$ cat config.mk
export PLATFORM = asap7
export DESIGN_NAME = seq_player
export DESIGN_NICKNAME = d
export VERILOG_FILES = /design/src/rtl/simon_pkg.sv /design/src/rtl/seq_phase_timer.sv /design/src/rtl/seq_player.sv
export SDC_FILE = /design/constraint.sdc
export NUM_CORES = 1
export LEC_CHECK = 0
export ABC_AREA = 1
export BUFFER_PORTS_ARGS = -buffer_cell BUFx2_ASAP7_75t_R
export CAP_MARGIN = 10
export CORE_ASPECT_RATIO = 0.6
export CORE_MARGIN = 0.75
export CORE_UTILIZATION = 43
export CORNER = TC
export CTS_BUF_LIST = BUFx4_ASAP7_75t_R BUFx8_ASAP7_75t_R
export DETAILED_ROUTE_END_ITERATION = 10
export GPL_TIMING_DRIVEN = 0
export PLACE_DENSITY = 0.6
export SLEW_MARGIN = 20
export SYNTH_ARGS = -nofsm -noshare
export SYNTH_HDL_FRONTEND = slang
export SYNTH_SLANG_ARGS = --single-unit
export TNS_END_PERCENT = 10
$ cat constraint.sdc
# times in ps, capacitances in fF
create_clock -name clk -period 480 [get_ports clk]
set_clock_uncertainty 10 [all_clocks]
set_input_delay 96 -clock clk [delete_from_list [all_inputs] [get_ports clk]]
set_output_delay 96 -clock clk [all_outputs]
set_load 0.5 [all_outputs]
$ cat src/rtl/simon_pkg.sv
// ---------------------------------------------------------------------------
// simon_pkg
//   Shared definitions for the Simon Says blocks: colour codes, the playback
//   state encoding, the maximum sequence length and the colour-to-LED decode.
//   No ports (package).
// ---------------------------------------------------------------------------
package simon_pkg;

    // 2-bit colour codes as stored in the sequence word
    localparam logic [1:0] RED = 2'd0;
    localparam logic [1:0] GRN = 2'd1;
    localparam logic [1:0] BLU = 2'd2;
    localparam logic [1:0] YEL = 2'd3;

    // The 32-bit sequence word holds 16 two-bit steps
    localparam int MAX_STEPS = 16;

    typedef enum logic [1:0] {
        IDLE = 2'd0,
        ON   = 2'd1,
        GAP  = 2'd2,
        DONE = 2'd3
    } play_state_t;

    // One-hot LED pattern for a colour code
    function automatic logic [3:0] colour_onehot(input logic [1:0] code);
        logic [3:0] pattern;
        case (code)
            RED:     pattern = 4'b0001;
            GRN:     pattern = 4'b0010;
            BLU:     pattern = 4'b0100;
            YEL:     pattern = 4'b1000;
            default: pattern = 4'b0000;
        endcase
        return pattern;
    endfunction

endpackage

$ cat src/rtl/seq_phase_timer.sv
// ---------------------------------------------------------------------------
// seq_phase_timer
//   Loadable down-counter that times one ON or GAP phase. A load takes
//   priority; otherwise the count decrements and holds at zero, so it never
//   wraps.
// Ports
//   clk       in   1      system clock
//   rst_n     in   1      asynchronous active-low reset (count -> 0)
//   load      in   1      load load_val on the next edge
//   load_val  in   CNT_W  value to load (phase length minus one)
//   zero      out  1      count is zero (last cycle of the phase)
// ---------------------------------------------------------------------------
module seq_phase_timer #(
    parameter int CNT_W = 24
) (
    input  logic             clk,
    input  logic             rst_n,
    input  logic             load,
    input  logic [CNT_W-1:0] load_val,
    output logic             zero
);

    logic [CNT_W-1:0] count;

    always_ff @(posedge clk or negedge rst_n) begin
        if (!rst_n) begin
            count <= '0;
        end else if (load) begin
            count <= load_val;
        end else if (count != '0) begin
            count <= count - 1'b1;
        end
    end

    assign zero = (count == '0);

endmodule

$ cat src/rtl/seq_player.sv
// ---------------------------------------------------------------------------
// seq_player
//   Plays the stored Simon Says colour sequence on four LEDs. On start the
//   sequence word and the clamped level are snapshotted; the first lvl steps
//   are then shown, each lit for an ON phase and followed by a dark GAP
//   phase, after which done pulses for one cycle.
//
//   All outputs are registered from the current FSM state, so they trail the
//   state register by one cycle: start sampled at edge N shows the first LED
//   after edge N+1, and done is high for the single cycle after the DONE
//   state.
//
//   Optional feature macro: SEQ_PLAYER_SPEEDUP_EN
//     defined   : when lvl >= 8 each ON phase lasts max(ON_CYCLES>>1, 1) cycles
//     undefined : ON phase is always ON_CYCLES cycles
//
// Ports
//   clk       in   1   system clock
//   rst_n     in   1   asynchronous active-low reset
//   start     in   1   one-cycle playback request, only honoured in IDLE
//   level     in   5   steps to play; 0 = none, values above 16 clamp to 16
//   seq_in    in   32  sequence word, step k in bits [2k+1:2k]
//   busy      out  1   high while steps are playing
//   done      out  1   one-cycle pulse at the end of playback
//   led       out  4   one-hot colour of the current step, 0 when dark
//   step_idx  out  4   index of the step currently shown
// ---------------------------------------------------------------------------
module seq_player
    import simon_pkg::*;
#(
    parameter int CNT_W      = 24,
    parameter int ON_CYCLES  = 12_500_000,
    parameter int GAP_CYCLES = 6_250_000
) (
    input  logic        clk,
    input  logic        rst_n,
    input  logic        start,
    input  logic [4:0]  level,
    input  logic [31:0] seq_in,
    output logic        busy,
    output logic        done,
    output logic [3:0]  led,
    output logic [3:0]  step_idx
);

    // Timer load values are phase length minus one: the phase ends on the
    // cycle the timer reads zero.
    localparam logic [CNT_W-1:0] ON_LOAD  = CNT_W'(ON_CYCLES - 1);
    localparam logic [CNT_W-1:0] GAP_LOAD = CNT_W'(GAP_CYCLES - 1);
`ifdef SEQ_PLAYER_SPEEDUP_EN
    localparam int               ON_FAST      = ((ON_CYCLES >> 1) < 1) ? 1 : (ON_CYCLES >> 1);
    localparam logic [CNT_W-1:0] ON_FAST_LOAD = CNT_W'(ON_FAST - 1);
`endif

    play_state_t      state;
    logic [31:0]      snapshot;
    logic [4:0]       lvl;
    logic [3:0]       cur_step;

    logic [4:0]       level_clamped;
    logic             last_step;
    logic [CNT_W-1:0] on_load_start;
    logic [CNT_W-1:0] on_load_run;
    logic             tmr_load;
    logic [CNT_W-1:0] tmr_val;
    logic             tmr_zero;

    assign level_clamped = (level > 5'(MAX_STEPS)) ? 5'(MAX_STEPS) : level;
    assign last_step     = ({1'b0, cur_step} == (lvl - 5'd1));

    // ON length is chosen from the incoming level at start and from the
    // latched lvl afterwards, since lvl is not yet valid at the start edge.
`ifdef SEQ_PLAYER_SPEEDUP_EN
    assign on_load_start = (level_clamped >= 5'd8) ? ON_FAST_LOAD : ON_LOAD;
    assign on_load_run   = (lvl >= 5'd8) ? ON_FAST_LOAD : ON_LOAD;
`else
    assign on_load_start = ON_LOAD;
    assign on_load_run   = ON_LOAD;
`endif

    // Timer reloads on every phase entry; in all other cycles it counts down
    // and rests at zero.
    always_comb begin
        tmr_load = 1'b0;
        tmr_val  = '0;
        case (state)
            IDLE: begin
                if (start && (level_clamped != 5'd0)) begin
                    tmr_load = 1'b1;
                    tmr_val  = on_load_start;
                end
            end
            ON: begin
                if (tmr_zero) begin
                    tmr_load = 1'b1;
                    tmr_val  = GAP_LOAD;
                end
            end
            GAP: begin
                if (tmr_zero && !last_step) begin
                    tmr_load = 1'b1;
                    tmr_val  = on_load_run;
                end
            end
            default: begin
            end
        endcase
    end

    seq_phase_timer #(
        .CNT_W (CNT_W)
    ) u_timer (
        .clk      (clk),
        .rst_n    (rst_n),
        .load     (tmr_load),
        .load_val (tmr_val),
        .zero     (tmr_zero)
    );

    // Control FSM with snapshot, level and step registers
    always_ff @(posedge clk or negedge rst_n) begin
        if (!rst_n) begin
            state    <= IDLE;
            snapshot <= '0;
            lvl      <= '0;
            cur_step <= '0;
        end else begin
            case (state)
                IDLE: begin
                    if (start) begin
                        snapshot <= seq_in;
                        lvl      <= level_clamped;
                        cur_step <= '0;
                        state    <= (level_clamped == 5'd0) ? DONE : ON;
                    end
                end
                ON: begin
                    if (tmr_zero) begin
                        state <= GAP;
                    end
                end
                GAP: begin
                    if (tmr_zero) begin
                        if (last_step) begin
                            cur_step <= '0;
                            state    <= DONE;
                        end else begin
                            cur_step <= cur_step + 4'd1;
                            state    <= ON;
                        end
                    end
                end
                DONE: begin
                    state <= IDLE;
                end
                default: begin
                    state <= IDLE;
                end
            endcase
        end
    end

    // Registered outputs decoded from the current state
    always_ff @(posedge clk or negedge rst_n) begin
        if (!rst_n) begin
            led      <= '0;
            busy     <= 1'b0;
            done     <= 1'b0;
            step_idx <= '0;
        end else begin
            led      <= (state == ON) ? colour_onehot(snapshot[{cur_step, 1'b0} +: 2]) : 4'b0000;
            busy     <= (state == ON) || (state == GAP);
            done     <= (state == DONE);
            step_idx <= ((state == ON) || (state == GAP)) ? cur_step : 4'd0;
        end
    end

endmodule

==> results.txt, run 1 <==
The overall die width came out at around 17 um. The register bit count reported by yosys is 77. After layout, the minimum clock period comes to between 300 and 400 ps.

The clock latency on the worst-skew pair is 64 ps. The number of cell rows is 34. The sink count of the clock tree came out at between 70 and 80.

The number of search-and-repair iterations in the first detailed-routing pass is 2. The worst path setup slack after routing is slightly above 90 ps. The number of maximum-capacitance violations came out at 0. Across all register-to-register paths, the minimum setup slack is slightly above 90 ps.

The worst reg2reg path endpoint is u_timer.count[12]$_DFFE_PN0P_. The count of H-tree levels built during CTS is 3. The initial core utilization came out at 44.1%.

The number of ports placed on the die boundary came out at 50. The overall track demand over capacity in global routing is under 10%. Summed over all failing endpoints, the final setup total negative slack is 0 ps. Setup violations remaining at the end of the flow were counted as 0. The relative slew slack is about two thirds. The height of the die came out at ~11 um. The cell at the root of the clock tree is BUFx4_ASAP7_75t_R.

The via count of the first global-routing pass came to around 4000. The final-report hold violation count came to 0. The critical path start-end classification is reg -> reg. The worst setup timing slack at the placement stage is between 90 and 100 ps. The share of the cycle needed by the critical path after routing is ~81%. The HPWL after detailed placement is slightly above 900 um. The number of vias per cell after detailed routing came out at around 6.5.

The fraction of final layout cells sized beyond drive strength 1 is between 20% and 30%. The worst hold-check slack is between 15 and 20 ps. The post-CTS repair timing setup buffer count came out at 0. The number of cells produced by synthesis came out at about 440. The count of buffers from port buffering came out at 49. The residual overflow from global routing came out at 0. The clock buffer count from CTS is 9. The min-delay analysis places its worst path in the category in -> async.

After detailed routing, the average wire length per cell comes to approximately 1.9 um. STA puts the critical path data arrival time at approximately 420 ps. The number of warnings printed during yosys synthesis is 1. The startpoint identified for the worst register-to-register timing path is cur_step[3]$_DFFE_PN0P_. The data required time of the critical path came out at about 500 ps. The power per cell area came out at between 10000 and 15000 nW/um^2.

The area of all placed cells without fillers came out at 74.1 sq um. The area of combinational cells with multiple inputs is approximately 30 sq um. At the pin with the least slew margin, the transition time is roughly 110 ps. STA classifies the critical path startpoint as a flip-flop.

The overall die area is between 150 and 200 sq um. The storage element area came out at ~30 sq um. The CTS tree is done. The wire length of the first global-routing pass is around 2.0 mm.

The mean instance size in the synthesized netlist came out at ~0.14 sq um. Once the clock tree was built, the resizer swapped 0 gates to a different size. In this run the static leakage power is slightly below 50 nW. Hold repair after CTS inserted 0 buffers. The worst supply voltage drop on vdd came out at 3230 uV. Setup repair after global routing left no endpoint under its margin. The fill cell instance count of the final layout is 800. Leaving out fill and tap cells, the most frequent cells in the layout are DFFASRHQNx1_ASAP7_75t_R, TIEHIx1_ASAP7_75t_R, NOR2x1_ASAP7_75t_R.

The final antenna diode count came out at 0. The total placed instance area came out at around 73 sq um. The run finished with clean final reports. The total routed wirelength is between 1 and 1.5 mm.

The clock-pin slew on the worst setup and hold paths is ~25 ps. Counting cells, the worst reg-to-reg path comes to 11. The netlist area before placement came out at 63.2 sq um. The count of cell types in the netlist came out at 31.

The routability congestion estimate from global placement came out at ~0.56. STA classifies the critical path endpoint as a flip-flop. The pin count of the biggest net entering global routing came out at 35. The number of buffers on the longest clock path came out at 2.

The number of nets still failing antenna checks after routing came out at 0. The floorplan core area is around 140 sq um. The top fanout value on the critical path is 10. Static timing analysis puts the maximum clock frequency at between 2000 and 3000 MHz. Summing over every cut layer, the via total after detailed routing is 4210. After the first detailed-routing iteration, the DRC count stood at 132. The sequential fraction of the synthesis area is between 40% and 50%.

The residual DRC count is 0. The max-slew violation count was 0. Relative to the synthesized area, the layout overhead comes to 17.2%.

The number of nets in the final layout is between 600 and 700.
-- layer usage --
metal / vias up / wire length, um / global-route usage [%]
M2: 2369 / 584 / 23.1
M7: - / 0 / 0
M6: 0 / 0 / 0
M3: 214 / 495 / 13.3
M4: 35 / 115 / 2.78
M5: 0 / 26 / 1.74
M1: 1592 / - / -
-- per-stage QoR --
step / std cells / utilization, % / power (mW)
after CTS: 647 / 51.7 / 0.803
final: 647 / 51.7 / 0.799
after detailed placement: 632 / 50.8 / 0.698
after global placement: 630 / 50.3 / 0.692
after floorplan: 513 / - / 0.637
after global routing: 647 / 51.7 / 0.834
-- worst max-delay path, cell delays in order (launching register included) --
cell and delay [ps]:
DFFASRHQNx1_ASAP7_75t_R 88, INVx2_ASAP7_75t_R 31, NAND2x1_ASAP7_75t_R 25, NAND2x1_ASAP7_75t_R 14, OAI21x1_ASAP7_75t_R 12, INVx1_ASAP7_75t_R 13
NAND2x1_ASAP7_75t_R 13, NOR2x1_ASAP7_75t_R 18, OAI21x1_ASAP7_75t_R 54, NOR2x2_ASAP7_75t_R 35, BUFx6f_ASAP7_75t_R 35, OAI21x1_ASAP7_75t_R 11
-- synth_stat cells --
library cell	number	area, sq um
OAI21x1_ASAP7_75t_R	23	2.68
AND3x1_ASAP7_75t_R	4	0.350
XOR2x2_ASAP7_75t_R	18	2.89
XNOR2x2_ASAP7_75t_R	2	0.321
OA21x2_ASAP7_75t_R	6	0.612
DFFASRHQNx1_ASAP7_75t_R	77	29.2
AOI211x1_ASAP7_75t_R	3	0.525
XNOR2x1_ASAP7_75t_R	1	0.175
AO22x1_ASAP7_75t_R	4	0.525
AOI22x1_ASAP7_75t_R	4	0.583
OR2x2_ASAP7_75t_R	1	0.0875
BUFx3_ASAP7_75t_R	4	0.350
INVx2_ASAP7_75t_R	5	0.292
NAND2x1_ASAP7_75t_R	32	2.80
AND2x2_ASAP7_75t_R	9	0.787
OAI22x1_ASAP7_75t_R	1	0.146
OR5x1_ASAP7_75t_R	1	0.117
NAND2x2_ASAP7_75t_R	3	0.437
NOR2x1_ASAP7_75t_R	74	6.47
OR3x1_ASAP7_75t_R	4	0.350
AO21x1_ASAP7_75t_R	55	4.81
AND4x1_ASAP7_75t_R	2	0.204
TIEHIx1_ASAP7_75t_R	1	0.0437
INVx1_ASAP7_75t_R	54	2.36
NAND3x1_ASAP7_75t_R	8	1.28
BUFx2_ASAP7_75t_R	12	0.875
NOR2x2_ASAP7_75t_R	4	0.583
AOI21x1_ASAP7_75t_R	17	1.98
AOI221x1_ASAP7_75t_R	2	0.408
BUFx6f_ASAP7_75t_R	1	0.146
NOR3x1_ASAP7_75t_R	5	0.802
-- power by group --
group | total (mW) | internal (mW) | switching [mW] | leakage [nW]
Sequential | 0.303 | 0.256 | 0.0465 | 13.1
Clock | 0.107 | 0.0408 | 0.0664 | 1.53
Combinational | 0.389 | 0.170 | 0.219 | 35.0
Total | 0.799 | 0.467 | 0.332 | 49.6
-- layout make-up --
| cell class | instances | area share, % |
|---|---|---|
| timing repair buffer | 51 | 5.71 |
| multi-input combinational | 283 | 40.4 |
| clock inverter | 5 | 0.453 |
| sequential | 77 | 39.4 |
| clock buffer | 10 | 1.38 |
| inverter | 59 | 3.58 |
| tap | 68 | 2.68 |
| tie | 77 | 4.55 |
| buffer | 17 | 1.85 |
-- state kept, by name (all words and copies together) (netlist names) --
register / cells
lvl: 5
done: 1
snapshot: 32
cur_step: 4
u_timer.count: 24
busy: 1
state: 2
led: 4
step_idx: 4
-- how the worst max path moves through the flow --
stage | start | to | slack (ps) | cells past startpoint
6_report | cur_step[3]$_DFFE_PN0P_ | u_timer.count[12]$_DFFE_PN0P_ | 92 | 11
5_1_grt | cur_step[3]$_DFFE_PN0P_ | u_timer.count[12]$_DFFE_PN0P_ | 72 | 11
4_1_cts | cur_step[3]$_DFFE_PN0P_ | u_timer.count[12]$_DFFE_PN0P_ | 93 | 11
3_5_place_dp | cur_step[3]$_DFFE_PN0P_ | u_timer.count[19]$_DFFE_PN0P_ | 92 | 11
3_3_place_gp | cur_step[3]$_DFFE_PN0P_ | u_timer.count[12]$_DFFE_PN0P_ | 94 | 11
2_1_floorplan | cur_step[3]$_DFFE_PN0P_ | u_timer.count[10]$_DFFE_PN0P_ | 138 | 11
-- cell families after synthesis --
group | after synthesis | share of synthesized area (%)
and+or+nand+nor | 147 | 22.6
buffers and inverters | 76 | 6.37
DFF | 77 | 46.2
AOI/OAI and AO/OA | 115 | 19.4
other | 1 | 0.0692
xor gates and xnor gates | 21 | 5.35
Power figures use the tool's default switching activity.
==> run 2: changes to the inputs <==
--- a/config.mk
+++ b/config.mk
@@ -5,7 +5,7 @@
 export SDC_FILE = /design/constraint.sdc
 export NUM_CORES = 1
 export LEC_CHECK = 0
-export ABC_AREA = 1
+export ABC_AREA = 0
 export BUFFER_PORTS_ARGS = -buffer_cell BUFx2_ASAP7_75t_R
 export CAP_MARGIN = 10
 export CORE_ASPECT_RATIO = 0.6
@@ -15,7 +15,7 @@
 export CTS_BUF_LIST = BUFx4_ASAP7_75t_R BUFx8_ASAP7_75t_R
 export DETAILED_ROUTE_END_ITERATION = 10
 export GPL_TIMING_DRIVEN = 0
-export PLACE_DENSITY = 0.6
+export PLACE_DENSITY = 0.63
 export SLEW_MARGIN = 20
 export SYNTH_ARGS = -nofsm -noshare
 export SYNTH_HDL_FRONTEND = slang
==> constraint.sdc (replaced) <==
# times in ps, capacitances in fF
create_clock -name clk -period 320 [get_ports clk]
set_clock_uncertainty 10 [all_clocks]
set_input_delay 64 -clock clk [delete_from_list [all_inputs] [get_ports clk]]
set_output_delay 64 -clock clk [all_outputs]
set_load 0.5 [all_outputs]
==> run 2 against run 1 <==
Against the previous run: non-clock buffer count up 23; power rose by 44%; die area shrank 5.5%; final cell count shrank 3.1%; area after synthesis is 6.2% lower; largest cell class is now flip-flops and latches; critical endpoint is now u_timer.count[10]$_DFFE_PN0P_; utilization increased by 2.3 points; highest routed layer unchanged; sequential share of layout area rose by 0.73 points; worst setup slack worse by 86 ps; via count is 0.71% higher; register-to-register slack lost 86 ps; count of clock-buffer cells in the layout up 4; routed wire length shrank 3.6%.
==> results.txt, run 2 <==
The number of buffers on the longest clock path is 2. The synthesis-to-finish area growth is 22.6%. The top flip-flop cell by instance count after synthesis is DFFASRHQNx1_ASAP7_75t_R.

The endpoint arrival time on the critical path is ~350 ps. The kind of end point of the critical path is a flip-flop. The residual overflow from global routing came out at 0. The clock-pin slew on the worst setup and hold paths came out at about 23 ps. The smallest clock period supported by the final layout is computed as about 310 ps. The number of vias per cell after detailed routing came out at approximately 6.8. The overall die width is about 17 um. The max-slew violation count was 0. The total routed wirelength came out at about 1.2 mm. The relative slew slack is around 78%.

The via count of the first global-routing pass was ~3800. The number of warnings printed during yosys synthesis came out at 1. The commonest cells after synthesis are DFFASRHQNx1_ASAP7_75t_R, AO21x1_ASAP7_75t_R, INVx1_ASAP7_75t_R. The maximum clock frequency came out at around 3200 MHz. The post-detailed-route wirelength per cell is 1.88 um. The first detailed-routing pass took 4 iterations. The critical path start-end classification is reg -> reg. The routability congestion estimate from global placement came out at 0.570. The HPWL after detailed placement came out at between 800 and 900 um. After detailed routing, the number of remaining DRC violations is 0. With fillers left out, the area of the finished cells amounts to roughly 73 sq um. For the worst-skew pair, the clock arrives at the later sink with an insertion delay of approximately 64 ps. The share of Yosys cell area claimed by the top area cell type is between 40% and 50%.

In the layout the commonest cells are DFFASRHQNx1_ASAP7_75t_R, TIEHIx1_ASAP7_75t_R, BUFx2_ASAP7_75t_R. Setup repair after global routing could not meet its margin everywhere. The number of nets in the final layout is between 500 and 600. Walking the worst path, the cells encountered are AND4x2 > AND4x2 > NAND3x1 > OA21x2 > OA21x2 > BUFx6f > NAND2x1.

The worst setup path is launched from a flip-flop. The share of the cycle needed by the critical path after routing is 98.1%. The reg-to-reg setup timing slack came out at 6 ps.

The path category of the worst min-delay check is in -> async. In this run the vertical extent of the chip is roughly 11 um. The length in cells of the worst reg-to-reg path came out at 7.

Once the floorplan was initialized, standard cells occupied between 40% and 50% of the core. The transition time at the pin with the least slew margin came out at roughly 70 ps. The detailed router finished its first iteration with about 120 violations. After synthesis, the cell types taking the most area are DFFASRHQNx1_ASAP7_75t_R, AO21x1_ASAP7_75t_R, NAND2x1_ASAP7_75t_R. In the final layout, the multi-input gates occupy approximately 27 sq um. The number of flip-flops in the largest register is 32. The fill cell instance count of the final layout came out at approximately 750. The first global-routing pass estimated around 1.9 mm of wire. Counting distinct cell types in the post-synthesis netlist gives 37. The count of final setup violators is 0. After synthesis, the mean cell area works out to roughly 0.15 sq um. The maximum single-stage delay on the critical path is approximately 69 ps.

After synthesis the cells add up to between 50 and 60 sq um. The count of H-tree levels built during CTS is 3. The fraction of final layout cells sized beyond drive strength 1 is 34.6%. The floorplan core area is 135 sq um.

The final-report hold violation count came out at 0. The top fanout value on the critical path came out at 7. The pin count of the biggest net entering global routing came out at 37. The synthesized design spends more area on one cell type than any other, namely DFFASRHQNx1_ASAP7_75t_R. The register bit count reported by yosys came out at 77. The detailed router placed approximately 4200 vias in this run. Counting every sink on the clock net gives 77. The worst supply voltage drop on vdd came out at 4050 uV. By instance count, the leading cell after synthesis is DFFASRHQNx1_ASAP7_75t_R. The clock buffer count from CTS came out at 9. The overall die area came out at roughly 180 sq um. The number of nets still failing antenna checks after routing came out at 0. TritonCTS built the clock tree. The total placed instance area came out at 68.8 sq um. The cell count after synthesis came out at between 300 and 400. The floorplan has 33 rows.

In this run the static leakage power is roughly 55 nW. The overall track demand over capacity in global routing is ~8.3%. Counting flops with an async set or reset pin after synthesis yields a share of between 90% and 100%. The endpoint identified for the worst register-to-register timing path is u_timer.count[10]$_DFFE_PN0P_. The largest individual stage delay along the critical path comes from the cell DFFASRHQNx1_ASAP7_75t_R. On the final layout, the worst hold slack is about 3 ps. The power per cell area is between 15000 and 20000 nW/um^2.

The sequential fraction of the synthesis area came out at about 49%. The startpoint identified for the worst register-to-register timing path is u_timer.count[5]$_DFFE_PN0P_. The flow ran to the end, and the final reports show no timing, DRC or antenna violations.

The tree is rooted in a BUFx4_ASAP7_75t_R. Across the run, the number of max-cap violations was 0. 50 I/O pins were placed.

The repair_antennas step left the layout with diodes totalling 0. The data required time of the critical path came out at 356 ps. Across the whole layout, storage elements account for around 30 sq um.

The count of buffers from port buffering is slightly below 50. The register ranked first by flip-flop count is snapshot. In the final timing run, aggregate negative setup slack is 0 ps.

The largest registers in the layout are snapshot: 32 flops, u_timer.count: 24 flops, lvl: 5 flops.
## run 2: cell count changes in the layout (fill, tap and decap cells not counted), sizes merged, moves of 5 or more
cell,change
XNOR2,+13
XOR2,-13
AND3,+17
AOI21,-12
OR3,+7
OA211,+18
INV,-22
NOR2,-50
NAND3,-7
AND2,+22
OAI21,-19
BUF,+27
AND4,+8
OR2,+5
## run 2: power breakdown
part	leakage (nW)	switching [mW]	internal, mW
Sequential	13.0	0.0645	0.379
Combinational	39.4	0.257	0.267
Clock	2.08	0.0931	0.0934
## run 2: how the worst max path moves through the flow
stage	startpoint	to	slack, ps	cells after the start
global placement	u_timer.count[1]$_DFFE_PN0P_	cur_step[3]$_DFFE_PN0P_	-4	7
finish	u_timer.count[5]$_DFFE_PN0P_	u_timer.count[10]$_DFFE_PN0P_	6	7
floorplan	u_timer.count[1]$_DFFE_PN0P_	cur_step[3]$_DFFE_PN0P_	15	7
CTS	u_timer.count[0]$_DFFE_PN0P_	cur_step[3]$_DFFE_PN0P_	-0.2	7
global route	u_timer.count[5]$_DFFE_PN0P_	u_timer.count[18]$_DFFE_PN0P_	-4	7
detailed placement	u_timer.count[1]$_DFFE_PN0P_	cur_step[3]$_DFFE_PN0P_	-5	7
## run 2: area by class of cell
type                    count  share of cell area (%)
inverters                  41                    2.47
clock buffers              14                    2.27
clock inverters             1                  0.0802
flip-flops and latches     77                    40.1
multi-input cells         260                    37.0
repair buffers             73                    8.44
plain buffers              18                    2.35
well taps                  66                    2.65
tie cells                  77                    4.63
## run 2: cells by family after synthesis
family	Yosys count	synth area share [%]
XOR/XNOR	21	5.73
other	1	0.0738
AND/OR/NAND/NOR	147	23.2
buffers and inverters	59	5.66
flip-flops	77	49.2
AO/OA/AOI/OAI	92	16.1
## run 2: metrics by stage
step | utilization, % | cells | power [mW] | worst slack [ps]
final | 54.0 | 627 | 1.15 | 6.04
after global routing | 54.0 | 627 | 1.20 | -3.92
after CTS | 52.7 | 609 | 1.14 | -0.240
after detailed placement | 51.0 | 590 | 0.951 | -5.26
after global placement | 50.6 | 588 | 0.942 | -3.75
after floorplan | - | 473 | 0.866 | 15.5
## run 2: timing repair
item / in CTS / in global routing
setup buffers: 3 / 18
hold buffers: 1 / 0
hold endpoints to repair: 16 / 0
resized for setup: 2 / 5
pin swaps: 3 / 11
setup endpoints to repair: 13 / 20
## run 2: per-layer routing
layer | up-vias | wire length [um] | GRT usage [%]
M1 | 1562 | - | -
M5 | 0 | 20 | 1.44
M7 | - | 0 | 0
M4 | 33 | 132 | 3.02
M2 | 2373 | 528 | 22.8
M3 | 272 | 496 | 13.7
M6 | 0 | 0 | 0
## run 2: critical path: cells and delay by family, from the launching register on
kind	cells	cell delay, ps
DFF	1	69
and+or+nand+nor	4	138
AOI/OAI and AO/OA	2	55
buffers and inverters	1	21
==> run 3: changes to the inputs <==
--- a/config.mk
+++ b/config.mk
@@ -10,12 +10,13 @@
 export CAP_MARGIN = 10
 export CORE_ASPECT_RATIO = 0.6
 export CORE_MARGIN = 0.75
-export CORE_UTILIZATION = 43
+export CORE_UTILIZATION = 35
 export CORNER = TC
 export CTS_BUF_LIST = BUFx4_ASAP7_75t_R BUFx8_ASAP7_75t_R
+export CTS_CLUSTER_DIAMETER = 8
 export DETAILED_ROUTE_END_ITERATION = 10
 export GPL_TIMING_DRIVEN = 0
-export PLACE_DENSITY = 0.63
+export PLACE_DENSITY = 0.53
 export SLEW_MARGIN = 20
 export SYNTH_ARGS = -nofsm -noshare
 export SYNTH_HDL_FRONTEND = slang
==> run 3 against run 2 <==
Against the previous run: first-iteration DRC count fell by 15%; final area fell by 0.52%; fmax fell by 1.1%; sequential share of layout area rose by 0.21 points; largest cell class unchanged; largest power group unchanged; highest routed layer unchanged.
==> results.txt, run 3 (same netlist as run 2, synthesis figures left out) <==
The data required time of the critical path is around 360 ps. The sink count of the clock tree came out at 77. The setup TNS after final layout is 0 ps. The number of cell rows is 37.

The DRC marker count from the first detailed-route iteration is 100. The max-slew violation count is 0. The height of the die came out at roughly 12 um. The flow ran to the end, and the final reports show no timing, DRC or antenna violations. The count of nets left with antenna violations once routing finished came out at 0. In this run the tool buffered the top-level ports with a little under 50 buffer cells. The worst setup path is captured at a flip-flop. The fill cell instance count of the final layout is approximately 860. The min-delay analysis places its worst path in the category in -> reg. STA classifies the critical path startpoint as a flip-flop. For this run, design rule violations remaining after detail routing come to 0.

Leaving out fill and tap cells, the most frequent cells in the layout are DFFASRHQNx1_ASAP7_75t_R, TIEHIx1_ASAP7_75t_R, BUFx2_ASAP7_75t_R. The pin count of the biggest net entering global routing came out at 29. Routability-driven placement finished with a final weighted congestion of 0.527. The number of vias per cell after detailed routing is about 6.5. The floorplan core area came out at between 150 and 200 sq um. The initial core utilization is between 30% and 40%. The cell at the root of the clock tree is BUFx4_ASAP7_75t_R. The number of nets in the final layout is 591.

The first global-routing pass estimated 1.90 mm of wire. The number of flip-flops in the largest register came out at 32. The overall die width came out at about 18 um. TritonCTS built the clock tree. The via count of the first global-routing pass came out at between 3000 and 4000.

The standby leakage power came out at 52.6 nW. The count of final setup violators is 0. The top fanout value on the critical path is 10.

The worst setup timing slack at the placement stage came out at -8.31 ps. The maximum clock frequency came out at 3150 MHz. The final-report hold violation count came out at 0.

The setup path with the least slack is of type reg -> reg. The reg-to-reg setup timing slack is roughly 2.7 ps. The overall track demand over capacity in global routing is roughly 7.3%. The clock buffer count from CTS is 9. Setup repair after global routing could not meet its margin everywhere. The count of H-tree levels built during CTS came out at 3. The instance count along the most critical hold path came out at 2. The share of the cycle needed by the critical path after routing is between 90 and 100%. The transition time at the pin with the least slew margin came out at approximately 94 ps. Once detailed placement completed, the half-perimeter wirelength came to roughly 900 um. Summed over all layers, the routed wires come to 1.22 mm.

The number of ports placed on the die boundary is 50. The endpoint arrival time on the critical path is 354 ps. The power per cell area is about 16000 nW/um^2. The length in cells of the worst reg-to-reg path is 7. The via count of the routed design came out at slightly above 4000. The worst path setup slack after routing came out at between 2 and 3 ps. The total placed instance area came out at 69.0 sq um. Hold timing on the final database bottoms out at a slack of approximately 5.6 ps. The worst supply voltage drop on vdd came out at ~3500 uV. The number of search-and-repair iterations in the first detailed-routing pass came out at 3. The number of placed cells counting well taps is about 600.

The clock-pin slew on the worst setup and hold paths is about 26 ps. In this run the deepest clock path goes through 2 buffers. Counting flops per register, the top entry is snapshot. The number of maximum-capacitance violations is 0. Clock latency on the worst-skew pair, taken at its later pin, is approximately 66 ps. The number of antenna diodes in the final layout is 0. The area of all placed cells without fillers came out at 72.3 sq um.

The die covers 212 sq um. For this run the aggregate overflow at the end of global routing stands at 0. Cells with a size suffix above 1 make up about a third of the layout. The synthesis-to-finish area growth came out at 22.0%. The minimum period implied by the final worst setup slack came out at roughly 320 ps. In this run the tightest slew margin relative to its limit is approximately 71%. The post-detailed-route wirelength per cell came out at between 1.5 and 2 um.

The final non-filler cell total is 630. The largest registers in the layout are snapshot: 32 flops, u_timer.count: 24 flops, lvl: 5 flops.
## run 3: changes by cell type in the layout (fill, tap and decap cells not counted), moves of 2 or more
cell	previous run	this run
BUFx3_ASAP7_75t_R	26	12
BUFx2_ASAP7_75t_R	58	65
BUFx8_ASAP7_75t_R	3	0
INVx4_ASAP7_75t_R	0	3
INVx3_ASAP7_75t_R	0	2
## run 3: layer usage
metal	GRT usage [%]	share of wire, %	routed length (um)
M2	20.0	50	612
M3	11.3	39	477
M4	3.33	8.7	107
M5	1.78	2.0	25
M6	0	0	0
M7	0	0	0
## run 3: layout make-up
cell class	instances	area, sq um	share of cell area, %
clock buffers	10	1.02	1.41
multi-input cells	260	27.1	37.4
plain buffers	18	1.76	2.44
tie cells	77	3.37	4.66
inverters	41	1.81	2.50
repair buffers	67	5.51	7.62
flip-flops and latches	77	29.2	40.3
clock inverters	6	0.467	0.645
well taps	74	2.16	2.98
## run 3: through the flow
| step | utilization (%) | power [mW] |
|---|---|---|
| 2_1_floorplan | - | 0.866 |
| 3_3_place_gp | 40.7 | 0.947 |
| 3_5_place_dp | 41.1 | 0.955 |
| 4_1_cts | 42.3 | 1.13 |
| 5_1_grt | 43.1 | 1.18 |
| 6_report | 43.1 | 1.13 |
## run 3: path summary, 6_finish.rpt
| path | startpoint | endpoint |
|---|---|---|
| min in group asynchronous | rst_n | u_timer.count[23]$_DFFE_PN0P_ |
| max in group asynchronous | rst_n | snapshot[1]$_DFFE_PN0P_ |
| setup / recovery | u_timer.count[14]$_DFFE_PN0P_ | cur_step[3]$_DFFE_PN0P_ |
| hold / removal | seq_in[19] | snapshot[19]$_DFFE_PN0P_ |
| hold reg to reg | snapshot[26]$_DFFE_PN0P_ | snapshot[26]$_DFFE_PN0P_ |
| setup reg to reg | u_timer.count[14]$_DFFE_PN0P_ | cur_step[3]$_DFFE_PN0P_ |
## run 3: critical path: stages, from the launching register on
cell	delay, ps
DFFASRHQNx1_ASAP7_75t_R	72
AND5x2_ASAP7_75t_R	54
AND5x2_ASAP7_75t_R	53
NAND2x2_ASAP7_75t_R	17
BUFx6f_ASAP7_75t_R	25
OAI21x1_ASAP7_75t_R	30
AOI21x1_ASAP7_75t_R	19
OAI22x1_ASAP7_75t_R	16
## run 3: what timing repair did
item / in CTS / in global routing
resized for setup: 2 / 11
pin swaps: 2 / 11
setup endpoints to repair: 13 / 20
gates cloned: 0 / 0
hold buffers: 1 / 7
setup buffers: 4 / 4
hold endpoints to repair: 24 / 7
## run 3: report_power, final
| part | internal [mW] | leakage [nW] | total [mW] | switching, mW |
|---|---|---|---|---|
| clock network | 0.0638 | 1.71 | 0.168 | 0.104 |
| logic | 0.264 | 37.8 | 0.518 | 0.254 |
| registers | 0.379 | 13.0 | 0.446 | 0.0666 |
